$ cat src/rtl/uart_tx.sv
// 8N1 UART transmitter: LSB first, idle-high line, clocks-per-bit divisor latched per frame.
// Outputs are registered; once started, a frame always runs through its stop bit.
module uart_tx #(
    parameter int unsigned BAUD_W = 20,
    parameter int unsigned DATA_W = 8
) (
    input  logic              i_clk,
    input  logic              i_rst,
    input  logic              i_sel,
    input  logic              i_set,
    input  logic [DATA_W-1:0] i_din,
    input  logic [BAUD_W-1:0] i_baud,
    output logic              o_tx_en,
    output logic              o_tx_out
);

    localparam int unsigned IDX_W = $clog2(DATA_W);

    typedef enum logic [1:0] {
        StIdle,
        StStart,
        StData,
        StStop
    } state_t;

    state_t              r_state;
    logic [DATA_W-1:0]   r_shift;
    logic [BAUD_W-1:0]   r_baud;
    logic [BAUD_W-1:0]   r_cnt;
    logic [IDX_W-1:0]    r_bit;

    logic [BAUD_W-1:0]   w_baud_l;
    logic [BAUD_W-1:0]   w_reload;
    logic                w_start;
    logic                w_bit_done;
    logic                w_last_bit;
    logic [IDX_W-1:0]    w_next_bit;

    // A zero divisor would never let the down-counter expire cleanly, so it acts as 1.
    assign w_baud_l   = (i_baud == '0) ? BAUD_W'(1) : i_baud;
    assign w_reload   = r_baud - BAUD_W'(1);
    assign w_start    = i_sel & i_set;
    assign w_bit_done = (r_cnt == '0);
    assign w_last_bit = (r_bit == IDX_W'(DATA_W - 1));
    assign w_next_bit = r_bit + IDX_W'(1);

    always_ff @(posedge i_clk or posedge i_rst) begin
        if (i_rst) begin
            r_state  <= StIdle;
            r_shift  <= '0;
            r_baud   <= '0;
            r_cnt    <= '0;
            r_bit    <= '0;
            o_tx_en  <= 1'b0;
            o_tx_out <= 1'b1;
        end else begin
            unique case (r_state)
                StIdle: begin
                    o_tx_en  <= 1'b0;
                    o_tx_out <= 1'b1;
                    r_bit    <= '0;
                    if (w_start) begin
                        r_shift  <= i_din;
                        r_baud   <= w_baud_l;
                        r_cnt    <= w_baud_l - BAUD_W'(1);
                        r_state  <= StStart;
                        o_tx_en  <= 1'b1;
                        o_tx_out <= 1'b0;
                    end
                end
                StStart: begin
                    if (w_bit_done) begin
                        r_state  <= StData;
                        r_bit    <= '0;
                        r_cnt    <= w_reload;
                        o_tx_out <= r_shift[0];
                    end else begin
                        r_cnt <= r_cnt - BAUD_W'(1);
                    end
                end
                StData: begin
                    if (w_bit_done) begin
                        r_cnt <= w_reload;
                        if (w_last_bit) begin
                            r_state  <= StStop;
                            o_tx_out <= 1'b1;
                        end else begin
                            r_bit    <= w_next_bit;
                            o_tx_out <= r_shift[w_next_bit];
                        end
                    end else begin
                        r_cnt <= r_cnt - BAUD_W'(1);
                    end
                end
                StStop: begin
                    if (w_bit_done) begin
                        r_state  <= StIdle;
                        o_tx_en  <= 1'b0;
                        o_tx_out <= 1'b1;
                    end else begin
                        r_cnt <= r_cnt - BAUD_W'(1);
                    end
                end
                default: begin
                    r_state  <= StIdle;
                    o_tx_en  <= 1'b0;
                    o_tx_out <= 1'b1;
                end
            endcase
        end
    end

endmodule

$ cat config.mk
export PLATFORM = ihp-sg13g2
export DESIGN_NAME = uart_tx
export DESIGN_NICKNAME = d
export VERILOG_FILES = /design/src/rtl/uart_tx.sv
export SDC_FILE = /design/constraint.sdc
export NUM_CORES = 1
export LEC_CHECK = 0
export BUFFER_PORTS_ARGS = -buffer_cell sg13g2_buf_4
export CAP_MARGIN = 20
export CORE_AREA = 25 25 159 162
export CTS_BUF_LIST = sg13g2_buf_2
export CTS_CLUSTER_SIZE = 4
export DETAILED_ROUTE_END_ITERATION = 8
export DIE_AREA = 0 0 184 187
export PLACE_DENSITY = 0.54
export SLEW_MARGIN = 10
export SYNTH_ARGS = -nofsm -noshare
export SYNTH_HDL_FRONTEND = slang
export SYNTH_SLANG_ARGS = --single-unit
$ cat constraint.sdc
create_clock -name i_clk -period 1.66 [get_ports i_clk]
set_input_delay 0.166 -clock i_clk [delete_from_list [all_inputs] [get_ports i_clk]]
set_output_delay 0.166 -clock i_clk [all_outputs]
set_load 0.05 [all_outputs]
After elaboration in Yosys (flattened, before gate mapping)
Index checks and enable logic that the tools add are counted.
- add/sub/neg operators: 4
- multiply operators: 0
- div/mod/pow operators: 0
- $lt $le $gt $ge: 1
- eq/ne operators: 11
- shifts and indexed selects: 0
- mux-type cells: 26
- bitwise gates (word level): 1
- reduce and logical (&&, ||, !) cells: 12
- operators by type and width (kind ; number):
    20-bit 2-to-1 mux ; 4
    20-bit one-hot mux with 3 select lines ; 1
    20-bit by 1-bit subtractor with 20-bit output (second input constant) ; 3
    20-bit zero test ; 2
    2-bit != test (second input constant) ; 7
    2-bit 2-to-1 mux ; 5
    3-bit 2-to-1 mux ; 3
    3-bit one-hot mux with 3 select lines ; 1
    1-bit 2-to-1 mux ; 8
    2-bit one-hot mux with 4 select lines ; 1
    2-bit AND reduction ; 3
    5-bit AND reduction ; 1
    2-bit == test (second input constant) ; 2
    3-bit by 4-bit less-than comparator with 1-bit output (second input constant) ; 1
    1-bit one-hot mux with 4 select lines ; 1
    4-bit AND reduction ; 1
    3-bit by 1-bit adder with 3-bit output (second input constant) ; 1
    1-bit binary-select mux with 3-bit select ; 1
    3-bit == test (second input constant) ; 1
    3-bit AND reduction ; 1
    3-bit nonzero test ; 1
    2-bit by 1-bit == test with 1-bit output (second input constant) ; 1
    2-bit zero test ; 1
    1-bit one-hot mux with 2 select lines ; 1
    other kinds (3) ; 3
- bits in registers: 55
- bits in latches: 0
- memory bits (writable): 0
- bits in read-only memories: 0
- output and inout port bits: 2
- memories kept: 0

Longest topological paths before layout
Gate-level depths: netlist of run 1.
- depth after elaboration: 6
- mapped depth: 10
- gate-level depth less buffers: 6

Least setup slack after synthesis of run 1
OpenSTA, ideal clock, no wires.
- path type: register to register
- start point: register r_cnt[6]
- end point: register r_cnt[5]
- setup time: 121 ps
- data arrival time: 1258 ps
- data required time: 1539 ps
- path slack: 281 ps
- cell stages (with the launch flop): 10
- path buffers: 3
- cell sequence: dfrbpq_1 > buf_4 > nor4_2 > nand4_1 > buf_1 > nor4_2 > or2_1 > buf_4 > nor4_1 > or3_1
- longest elaborated chain between the ends: 3
- ends and longest elaborated chain (item ; RTL line ; text):
    start: declaration ; 29 ; logic [BAUD_W-1:0] r_cnt;
    start signal: assignment ; 65 ; r_cnt <= w_baud_l - BAUD_W'(1);
    start signal: assignment ; 75 ; r_cnt <= w_reload;
    start signal: assignment ; 78 ; r_cnt <= r_cnt - BAUD_W'(1);
    20-bit zero test (*) ; 43 ; assign w_bit_done = (r_cnt == '0);
    20-bit 2-to-1 mux or 2-bit != test (tied branches) ; -- ;
    20-bit one-hot mux with 3 select lines or 2-bit AND reduction (tied branches) ; -- ;
Every way passes the cells marked *; elsewhere a longest branch is shown, timed or not.
A chain may end at the register's enable or synchronous reset.

Worst setup path in the final report of run 1
- start point: register r_cnt[0]
- end point: register r_cnt[13]
- longest elaborated chain between the ends: 3
- ends and longest elaborated chain (item ; RTL line):
    20-bit by 1-bit subtractor with 20-bit output or 20-bit zero test (tied branches) ; --
    20-bit 2-to-1 mux, or another cell as far along ; 72, 82
    20-bit one-hot mux with 3 select lines or 2-bit AND reduction (tied branches) ; --
Parallel ways exist; a longest one is shown, timed or not. The select of a mux whose other input is x is not followed.

==> summary.md, run 1 <==
| Metric | Value |
|---|---|
| Yosys warning count | `1` |
| RSZ-0062 raised after global routing | `false` |
| Worst slew pin tran | `roughly 0.39 ns` |
| Critical Path Start Type | `flop` |
| Drt drc | `0` |
| Critical path arrival | `1.70 ns` |
| H-tree Lvls | `3` |
| Cts hold-fix bufs | `0` |
| GRT Resource Usage Total | `6.270%` |
| Root Buffer | `buf_2` |
| CP max stage cell | `nor4_2` |
| Num rows | `35` |
| DRT Wirelength | `approximately 16,000 um` |
| Max-slew violation count | `0` |
| Register area share after synthesis | `38.63%` |
| Tap Count | `0` |
| Switch share | `a little over a quarter` |
| Initial core utilization | `39.51%` |
| DP HPWL | `about 13,000 um` |
| Unique masters post-synth | `32` |
| Die height | `between 150 and 200 um` |
| GR Layer Usage Metal4 | `0.1329%` |
| Max Cap Viol | `0` |
| Clock Power Share | `between 10% and 20%` |
| Area growth, synth to finish | `10.04%` |
| Antenna violations before repair | `0` |
| Metal3 Use GR | `10.34%` |
| Combinational power share | `between 20% and 30%` |
| Busiest grt layer | `Metal2` |
| Top FF cell, synth | `dfrbpq_1` |
| Core area | `roughly 18,000 um^2` |
| Avg Cell Area, Syn | `15.03 um^2` |
| CP peak stage delay | `0.26 ns` |
| Synth Cell Area | `between 6000 and 7000 um^2` |
| Delay-heaviest family, CP | `simple AND/OR/NAND/NOR gates` |
| Port Buffers | `33` |
| Cell area after layout | `7675 um^2` |
| Final Hold Fails | `0` |
| #FFs+latches synth | `55` |
| Power Density | `500.6 nW/um^2` |
| Sum Neg Setup Slack | `0 ns` |
| First-pass DRT Iterations | `4` |
| Via density | `~7` |
| Via Count | `3,620` |
| Final worst path period need | `1.551 ns` |
| Worst-path clk slew | `0.09 ns` |
| Final Util | `43.47%` |
| Critical path required time | `roughly 1.8 ns` |
| Critical path capture point type | `flop` |
| First-pass GRT wire length | `24,610 um` |
| Psw | `1044 uW` |
| FF-to-FF setup slack | `0.11 ns` |
| Die X | `184 um` |
| Metal2 global-route usage | `15.19%` |
| Die area | `34,410 um^2` |
| Antenna cells | `0` |
| Flop pwr share | `between 60% and 70%` |
| Max Freq | `~0.64 GHz` |
| CTS tree | `built` |
| Vias in the first global route | `3,788` |
| Commonest non-fill, non-tap cells in the layout | `65 x o21ai_1, 55 x dfrbpq_1, 49 x buf_1` |
| Most common cell after layout, fill and taps aside | `o21ai_1` |
| IO Pins | `34` |
| P_int | `2797 uW` |
| Max Buffers Root-to-Sink | `2` |
| CP Class | `reg2reg` |
| Buf/Inv on CP | `3` |
| Share of post-route cells with drive strength above 1 | `between 10% and 20%` |
| Final setup fails | `0` |
| Wire per inst | `29.59 um` |
| Num CTS Buffers | `9` |
| Worst-Skew Late Latency | `0.28 ns` |
| Crit share post-route | `93.41%` |
| Pin count of the biggest net entering global routing | `9` |
| Clock sink total | `between 50 and 60` |
| Mapped Nets | `approximately 500` |
| Final-stage net count | `560` |
| Cell count after synthesis | `464` |
| Clock Skews | `~0.022 ns` |
| Worst-path cell chain | `nor4_2, nand4_1, o21ai_1, buf_2, buf_8, buf_8, a21oi_1, a221oi_1, o21ai_1` |
| Status | `finished, final reports clean` |
| Hold WC Path Type | `in2reg` |
| VDD IR-drop max | `7.158 mV` |
| CP Max Fanout | `8` |
| Detailed Route Iter0 Violations | `220` |
| DRT antenna net count | `0` |
| Slew margin rel. | `a little over four fifths` |
| Leak pwr | `0.6485 uW` |
| GR Overflow Total | `0` |
| Routability cong. | `0.4784` |
| Placed Area | `7548 um^2` |
| Pins over their fanout limit | `0` |
==> power by group through the flow <==
stage / Combinational [uW] / Clock [uW] / Sequential (uW)
2_1_floorplan: 674 / 0 / 2490
3_3_place_gp: 898 / 0 / 2550
3_5_place_dp: 899 / 0 / 2570
4_1_cts: 903 / 428 / 2520
5_1_grt: 1020 / 480 / 2560
6_report: 909 / 410 / 2520
==> registers in the layout, summed over array words and instances, names as in the netlist <==
register  count
r_shift       8
r_state       2
r_cnt        20
r_baud       20
r_bit         3
o_tx_out      1
o_tx_en       1
==> area by class of cell <==
class	instances	area, um^2
repair buffers	93	968.9
multi-input cells	352	3832
clock inverters	1	5.443
clock buffers	9	81.65
fillers	1123	9979
inverters	17	92.53
flip-flops and latches	55	2694
==> path summary, 6_finish.rpt <==
| path | cells after the start | startpoint | end |
|---|---|---|---|
| worst max-delay path | 9 | r_cnt[0] | r_cnt[13] |
| worst min-delay path | 3 | i_baud[18] | r_baud[18] |
| worst max register to register | 9 | r_cnt[0] | r_cnt[13] |
| worst min register to register | 1 | r_shift[4] | r_shift[4] |
| max in group asynchronous | 4 | i_rst | r_cnt[14] |
| min in group asynchronous | 2 | i_rst | o_tx_en |
==> cells by family (layout without fill, tap and decap cells) <==
group	Yosys count	in the layout	synth area share, %
xor+xnor	20	20	4.162
buf+inv	57	120	6.478
compound gates	125	125	17.64
flops	55	55	38.63
mux	30	30	8.091
simple gates	177	177	25.00
==> routing by layer <==
metal,wire (um),vias to the layer above
Metal5,0,-
Metal3,7292,77
Metal1,-,1859
Metal2,7752,1684
Metal4,549,0
==> tightest hold or removal path: cells and delay by family <==
family          cells  cell delay (ns)
buf+inv             1             0.07
compound gates      1             0.04
simple gates        1             0.03
==> through the flow <==
| step | power, uW | cells | hold slack [ns] | setup WS, ns |
|---|---|---|---|---|
| 2_1_floorplan | 3162 | 464 | 0.2616 | 0.2805 |
| 3_3_place_gp | 3452 | 513 | 0.2933 | 0.09533 |
| 3_5_place_dp | 3464 | 513 | 0.3031 | 0.08756 |
| 4_1_cts | 3851 | 523 | 0.04656 | 0.03421 |
| 5_1_grt | 4060 | 527 | 0.01866 | 0.002961 |
| 6_report | 3842 | 527 | 0.06571 | 0.1093 |
==> cell usage after synthesis (all sizes together), types with 5 or more instances <==
cell,n,area share [%]
and2,9,1.2
inv,17,1.3
nor3,18,2.3
mux2,29,7.5
nand4,11,1.7
o21ai,65,8.5
nor2,32,3.3
or2,6,0.78
nor4,22,4.4
xnor2,11,2.3
a21o,5,0.91
nand2,25,2.7
a21oi,38,4.9
buf,40,5.2
nor2b,7,0.91
xor2,9,1.9
or4,11,2.3
a221oi,13,2.7
nand3,20,2.6
dfrbpq,55,39
or3,6,1.1
==> what timing repair did <==
action                     in CTS  in global routing
setup endpoints to repair       0                 19
setup buffers                   0                  4
gates resized for setup         0                  2
Power figures use the tool's default switching activity.
==> run 2, diff against run 1 <==
- GPL_TIMING_DRIVEN: not set -> 0
- SLEW_MARGIN: 10 -> 30
==> run 2 against run 1 <==
Design area increased by 2.9%; maximum frequency decreased by 1.0%; sequential share of layout area decreased by 0.93 points; setup slack got worse by 0.016 ns; clock-buffer cell count unchanged; non-clock buffer count increased by 18; clock power increased by 3%; sequential power about the same; largest cell class unchanged.
==> summary.md, run 2 (same netlist as run 1, synthesis figures left out) <==
| Metric | Value |
|---|---|
| Status | `finished, final reports clean (unchanged)` |
| Pwr Total | `3900 uW (was 3842 uW)` |
| Max Buffers Root-to-Sink | `2 (unchanged)` |
| Metal3 WL post-DR | `7782 um (was 7292 um)` |
| Wl on Metal2 | `8355 um (was 7752 um)` |
| Critical path arrival | `1.73 ns (was 1.70 ns)` |
| Critical Path Start Type | `flop (unchanged)` |
| Max-slew violation count | `0 (unchanged)` |
| Die height | `187 um (unchanged)` |
| DRT antenna net count | `0 (unchanged)` |
| Area growth, synth to finish | `13.19% (was 10.04%)` |
| Num CTS Buffers | `9 (unchanged)` |
| Max Freq | `0.6383 GHz (was 0.6449 GHz)` |
| Final-stage net count | `578 (was 560)` |
| GR Overflow Total | `0 (unchanged)` |
| Worst-path clk slew | `0.11 ns (was 0.09 ns)` |
| DP HPWL | `13,180 um (was 12,640 um)` |
| Root Buffer | `buf_2 (unchanged)` |
| First-pass DRT Iterations | `4 (unchanged)` |
| Antenna violations before repair | `0 (unchanged)` |
| Final worst path period need | `1.567 ns (was 1.551 ns)` |
| H-tree Lvls | `3 (unchanged)` |
| Biggest regs | `r_baud x20, r_cnt x20, r_shift x8 (unchanged)` |
| Max Cap Viol | `0 (unchanged)` |
| Antenna cells | `0 (unchanged)` |
| Worst slew pin tran | `0.4236 ns (was 0.3880 ns)` |
| Detailed Route Iter0 Violations | `252 (was 220)` |
| Commonest non-fill, non-tap cells in the layout | `65 x o21ai_1, 56 x buf_1, 53 x dfrbpq_1 (was 65 x o21ai_1, 55 x dfrbpq_1, 49 x buf_1)` |
| GRT Resource Usage Total | `6.708% (was 6.270%)` |
| Final setup fails | `0 (unchanged)` |
| CP Max Fanout | `8 (unchanged)` |
| Slew margin rel. | `83.11% (was 84.53%)` |
| Hold WC Path Type | `in2reg (unchanged)` |
| FF-to-FF setup slack | `0.09 ns (was 0.11 ns)` |
| IO Pins | `34 (unchanged)` |
| Crit share post-route | `94.38% (was 93.41%)` |
| Clock sink total | `55 (unchanged)` |
| Initial core utilization | `39.51% (unchanged)` |
| Pin count of the biggest net entering global routing | `9 (unchanged)` |
| Wire per inst | `30.72 um (was 29.59 um)` |
| VDD IR-drop max | `4.844 mV (was 7.158 mV)` |
| Via Count | `3,769 (was 3,620)` |
| Cell area after layout | `7894 um^2 (was 7675 um^2)` |
| Drt drc | `0 (unchanged)` |
| Critical path required time | `1.82 ns (was 1.81 ns)` |
| Power Density | `494.0 nW/um^2 (was 500.6 nW/um^2)` |
| Worst-Skew Late Latency | `0.29 ns (was 0.28 ns)` |
| Num rows | `35 (unchanged)` |
| Final Hold Fails | `0 (unchanged)` |
| Die X | `184 um (unchanged)` |
| Pins over their fanout limit | `0 (unchanged)` |
| Placed Area | `7548 um^2 (unchanged)` |
| Dpl ws | `-0.2453 ns (was 0.08756 ns)` |
| Leak pwr | `0.6421 uW (was 0.6485 uW)` |
| Routability cong. | `0.4870 (was 0.4784)` |
| Clock Skews | `0.02283 ns (was 0.02237 ns)` |
| First-pass GRT wire length | `25,900 um (was 24,610 um)` |
| Most common cell after layout, fill and taps aside | `o21ai_1 (unchanged)` |
| Core area | `17,650 um^2 (unchanged)` |
| Critical path capture point type | `flop (unchanged)` |
| Die area | `34,410 um^2 (unchanged)` |
| Worst Setup Slack, final | `0.09331 ns (was 0.1093 ns)` |
| CP Class | `reg2reg (unchanged)` |
| Via density | `6.916 (was 6.869)` |
| Port Buffers | `26 (was 33)` |
| DRT Wirelength | `16,740 um (was 15,600 um)` |
| Share of post-route cells with drive strength above 1 | `14.86% (was 11.76%)` |
| Metal4 WL post-DR | `603 um (was 549 um)` |
| CTS tree | `built (unchanged)` |
| Vias in the first global route | `3,837 (was 3,788)` |
| Tap Count | `0 (unchanged)` |
[run 2: critical path, stage by stage, from the launching register on]
cell      delay [ns]
dfrbpq_1        0.20
buf_1           0.12
inv_1           0.06
buf_1           0.11
buf_2           0.16
nand2_1         0.11
nor2_1          0.12
buf_1           0.18
buf_2           0.20
mux2_1          0.19
[run 2: path summary, 6_finish.rpt]
check / start / endpoint / cells past startpoint
max: r_state[1] / r_shift[7] / 9
min: i_baud[18] / r_baud[18] / 3
max reg2reg: r_state[1] / r_shift[7] / 9
min reg2reg: o_tx_en / o_tx_en / 2
max in group asynchronous: i_rst / r_shift[4] / 5
min in group asynchronous: i_rst / r_state[1] / 2
[run 2: cell type report]
class | instances | area (um^2)
timing repair buffer | 71 | 774.7
multi-input combinational | 352 | 3876
clock inverter | 1 | 5.443
buffer | 40 | 366.5
fill | 1095 | 9760
sequential | 55 | 2698
inverter | 17 | 92.53
clock buffer | 9 | 81.65
[run 2: routing by layer]
| layer | share of wire [%] | track usage [%] |
|---|---|---|
| Metal5 | 0 | 0 |
| Metal4 | 3.6 | 0.05316 |
| Metal3 | 46 | 10.85 |
| Metal2 | 50 | 16.61 |
[run 2: power breakdown]
part	internal, uW	switching [uW]
combinational	443	526
sequential	2280	229
clock	111	309
total	2840	1060
[run 2: repair_timing]
| action | CTS | global route |
|---|---|---|
| hold buffers | 0 | 0 |
| setup endpoints to repair | 26 | 33 |
| pin swaps | 2 | 8 |
| setup buffers | 3 | 15 |
| gates resized for setup | 8 | 19 |
[run 2: per-stage QoR]
step / setup TNS, ns / instances / hold WS, ns / util [%]
6_report: 0 / 545 / 0.06948 / 44.72
2_1_floorplan: 0 / 464 / 0.2616 / -
3_3_place_gp: -10.34 / 490 / 0.2904 / 41.64
3_5_place_dp: -2.082 / 517 / 0.2910 / 42.75
5_1_grt: -0.003873 / 545 / 0.01708 / 44.72
4_1_cts: 0 / 530 / 0.04605 / 43.56
==> run 3, diff against run 2 <==
- ABC_AREA: not set -> 1
- CORE_AREA: 25 25 159 162 -> 25 25 155 158
- DIE_AREA: 0 0 184 187 -> 0 0 180 183
==> run 3 against run 2 <==
The flow now finishes with violations (setup timing); critical endpoint is now r_cnt[0]; sequential cell count stayed put; wire length is 1.6% lower; largest cell class unchanged; total power decreased by 39%.
==> summary.md, run 3 <==
| Metric | Value |
|---|---|
| Final setup fails | `27 (was 0)` |
| Busiest grt layer | `Metal2 (unchanged)` |
| Core area | `16,590 um^2 (was 17,650 um^2)` |
| Area of the multi-input gates | `3654 um^2 (was 3876 um^2)` |
| CP Max Fanout | `8 (unchanged)` |
| Max Freq | `0.5252 GHz (was 0.6383 GHz)` |
| Vias in the first global route | `3,818 (was 3,837)` |
| Cell area after layout | `8486 um^2 (was 7894 um^2)` |
| Final Hold Fails | `0 (unchanged)` |
| Final worst path period need | `1.904 ns (was 1.567 ns)` |
| CP Class | `reg2reg (unchanged)` |
| Synth Cell Area | `6597 um^2 (was 6975 um^2)` |
| Critical path capture point type | `flop (unchanged)` |
| Cts hold-fix bufs | `0 (unchanged)` |
| Worst-path clk slew | `0.09 ns (was 0.11 ns)` |
| Hold Slack | `0.04743 ns (was 0.06948 ns)` |
| Dpl cells | `565 (was 517)` |
| Critical path arrival | `2.07 ns (was 1.73 ns)` |
| Avg Cell Area, Syn | `12.99 um^2 (was 15.03 um^2)` |
| Wire per inst | `25.41 um (was 30.72 um)` |
| Detailed Route Iter0 Violations | `171 (was 252)` |
| Worst Setup Slack, final | `-0.2442 ns (was 0.09331 ns)` |
| GR Overflow Total | `0 (unchanged)` |
| Port Buffers | `33 (was 26)` |
| Leak pwr | `0.5510 uW (was 0.6421 uW)` |
| Placed Area | `7394 um^2 (was 7548 um^2)` |
| Biggest regs | `r_baud x20, r_cnt x20, r_shift x8 (unchanged)` |
| IO Pins | `34 (unchanged)` |
| Post-Layout Cell Count | `648 (was 545)` |
| Number of fill cells | `1,011 (was 1,095)` |
| Initial core utilization | `39.76% (was 39.51%)` |
| Synth area leaders | `dfrbpq_1 41%, nand2_1 13%, nor2_1 6.7%, o21ai_1 5.5%, a21oi_1 5.4% (was dfrbpq_1 39%, o21ai_1 8.5%, mux2_1 7.5%, a21oi_1 4.9%, nor2_1 3.3%)` |
| Max Buffers Root-to-Sink | `2 (unchanged)` |
| Dpl ws | `-0.9200 ns (was -0.2453 ns)` |
| Metal2 global-route usage | `17.29% (was 16.61%)` |
| Drt drc | `0 (unchanged)` |
| Clock Skews | `0.01380 ns (was 0.02283 ns)` |
| Critical path required time | `1.82 ns (about the same)` |
| DRT Wirelength | `16,470 um (was 16,740 um)` |
| Max-slew violation count | `0 (unchanged)` |
| Slew margin rel. | `78.92% (was 83.11%)` |
| Die area | `32,940 um^2 (was 34,410 um^2)` |
| Area growth, synth to finish | `28.63% (was 13.19%)` |
| Tap Count | `0 (unchanged)` |
| First-pass GRT wire length | `25,200 um (was 25,900 um)` |
| Commonest non-fill, non-tap cells in the layout | `96 x nand2_1, 73 x buf_1, 55 x inv_1 (was 65 x o21ai_1, 56 x buf_1, 53 x dfrbpq_1)` |
| Mapped Nets | `540 (was 496)` |
| Routability cong. | `0.4744 (was 0.4870)` |
| Die height | `183 um (was 187 um)` |
| Top-area cell type share of the netlist area | `40.84% (was 38.63%)` |
| CTS tree | `built (unchanged)` |
| Share of post-route cells with drive strength above 1 | `24.07% (was 14.86%)` |
| GRT Resource Usage Total | `6.796% (was 6.708%)` |
| Metal3 Use GR | `10.66% (was 10.85%)` |
| CP max stage cell | `dfrbpq_2 (was dfrbpq_1)` |
| GR Layer Usage Metal4 | `0.01355% (was 0.05316%)` |
| Hold WC Path Type | `in2reg (unchanged)` |
| Psw | `409.8 uW (was 1064 uW)` |
| Register area share after synthesis | `40.84% (was 38.63%)` |
| Worst-path cell chain | `nor2_2, nand4_1, nor3_2, nand4_1, buf_1, nor3_2, nand4_1, buf_4, buf_4, nor3_2, buf_2, buf_8, nand2b_1, nand2_2, nor2_1, a21oi_1 (was buf_1, inv_1, buf_1, buf_2, nand2_1, nor2_1, buf_1, buf_2, mux2_1)` |
| Final Util | `51.14% (was 44.72%)` |
| Pins over their fanout limit | `0 (unchanged)` |
| Unique masters post-synth | `28 (was 32)` |
| Via density | `5.770 (was 6.916)` |
| Flop pwr share | `72.9% (was 64.4%)` |
| Max Cap Viol | `0 (unchanged)` |
| P_int | `1961 uW (was 2836 uW)` |
| Num CTS Buffers | `9 (unchanged)` |
| Yosys top cell by area | `dfrbpq_1 (unchanged)` |
| Worst slew pin tran | `0.5284 ns (was 0.4236 ns)` |
| Final-stage net count | `675 (was 578)` |
| Switch share | `17.28% (was 27.27%)` |
| Antenna violations before repair | `0 (unchanged)` |
| DP HPWL | `12,400 um (was 13,180 um)` |
| Crit share post-route | `114.7% (was 94.38%)` |
| First-pass DRT Iterations | `6 (was 4)` |
| Power Density | `279.5 nW/um^2 (was 494.0 nW/um^2)` |
| Num rows | `34 (was 35)` |
| Root Buffer | `buf_2 (unchanged)` |
| Cell count after synthesis | `508 (was 464)` |
| Status | `complete, but fails checks (was finished, final reports clean)` |
| #FFs+latches synth | `55 (unchanged)` |
| Die X | `180 um (was 184 um)` |
| Sequential cell area | `2702 um^2 (was 2698 um^2)` |
| RSZ-0062 raised after global routing | `true` |
| Clock Power Share | `20.8% (was 10.8%)` |
| CP peak stage delay | `0.21 ns (was 0.20 ns)` |
| Most common cell after layout, fill and taps aside | `nand2_1 (was o21ai_1)` |
| Worst-Skew Late Latency | `0.29 ns (about the same)` |
| Via Count | `3,739 (was 3,769)` |
| Top FF cell, synth | `dfrbpq_1 (unchanged)` |
| Combinational power share | `6.3% (was 24.8%)` |
| Delay-heaviest family, CP | `simple AND/OR/NAND/NOR gates (was buffers and inverters)` |
| Antenna cells | `0 (unchanged)` |
| Synth top cells by count | `117 x nand2_1, 61 x nor2_1, 56 x inv_1 (was 65 x o21ai_1, 55 x dfrbpq_1, 38 x a21oi_1)` |
| H-tree Lvls | `3 (unchanged)` |
| DRT antenna net count | `0 (unchanged)` |
| Most numerous cell in the Yosys netlist | `nand2_1 (was o21ai_1)` |
| Yosys warning count | `1 (unchanged)` |
| Violated checks | `setup timing` |
| Critical Path Start Type | `flop (unchanged)` |
| VDD IR-drop max | `5.706 mV (was 4.844 mV)` |
| Pin count of the biggest net entering global routing | `9 (unchanged)` |
| Buf/Inv on CP | `5 (was 6)` |
| Clock sink total | `55 (unchanged)` |
## run 3: changes by cell type in the layout (fill, tap and decap cells not counted), moves of 10 or more
| cell | previous run | this run |
|---|---|---|
| nand2_1 | 22 | 96 |
| inv_1 | 18 | 55 |
| o21ai_1 | 65 | 40 |
| nand2_2 | 3 | 23 |
| mux2_1 | 29 | 11 |
| buf_1 | 56 | 73 |
| nor2_1 | 30 | 46 |
| nor2_2 | 2 | 18 |
| nor3_1 | 16 | 2 |
| a221oi_1 | 13 | 0 |
| or4_1 | 11 | 0 |
| nor2b_2 | 0 | 10 |
## run 3: final cells by class
type / instances / share of cell area, %
sequential: 55 / 31.84
clock inverter: 1 / 0.06414
clock buffer: 15 / 1.604
inverter: 56 / 3.635
multi-input combinational: 380 / 43.06
buffer: 17 / 2.822
timing repair buffer: 124 / 16.98
## run 3: stage by stage
step	power, uW	TNS, ns
2_1_floorplan	1832	-2.532
3_3_place_gp	1910	-23.79
3_5_place_dp	1914	-18.34
4_1_cts	2382	-5.336
5_1_grt	2443	-9.153
6_report	2371	-4.975
## run 3: power by group through the flow
stage | Sequential [uW] | Clock (uW) | Combinational [uW]
2_1_floorplan | 1760 | 0 | 68.4
3_3_place_gp | 1770 | 0 | 141
3_5_place_dp | 1770 | 0 | 148
4_1_cts | 1730 | 506 | 149
5_1_grt | 1730 | 551 | 165
6_report | 1730 | 494 | 149
## run 3: worst paths after layout
| check | start | cells after the start | endpoint | slack [ns] |
|---|---|---|---|---|
| setup / recovery | r_cnt[1] | 16 | r_cnt[0] | -0.24 |
| hold / removal | i_baud[18] | 3 | r_baud[18] | 0.05 |
| setup reg to reg | r_cnt[1] | 16 | r_cnt[0] | -0.24 |
| hold reg to reg | r_cnt[11] | 2 | r_cnt[11] | 0.32 |
| max in group asynchronous | i_rst | 5 | r_baud[19] | 0.77 |
| min in group asynchronous | i_rst | 3 | r_shift[4] | 0.29 |
## run 3: cell families after synthesis
kind of cell           after synthesis  synth area share, %
AO/OA/AOI/OAI                       90                12.87
XOR/XNOR                            16                3.520
buffers and inverters               73                7.261
flip-flops                          55                40.84
multiplexers                        11                3.025
AND/OR/NAND/NOR                    263                32.48
## run 3: worst register-to-register path, delay by kind of cell (launching register included)
kind	cells	stage delay [ns]
buffers and inverters	5	0.53
AND/OR/NAND/NOR	10	0.98
AO/OA/AOI/OAI	1	0.06
flip-flops	1	0.21
## run 3: metal layers
metal	up-vias	wire length [um]
Metal5	-	0
Metal4	0	329
Metal3	62	7172
Metal2	1706	8967
Metal1	1971	-
## run 3: repair_timing
action | 4_1_cts | 5_1_grt
pin swaps | 25 | 27
setup buffers | 62 | 14
endpoints found under the setup margin | 32 | 48
gates resized for setup | 51 | 35
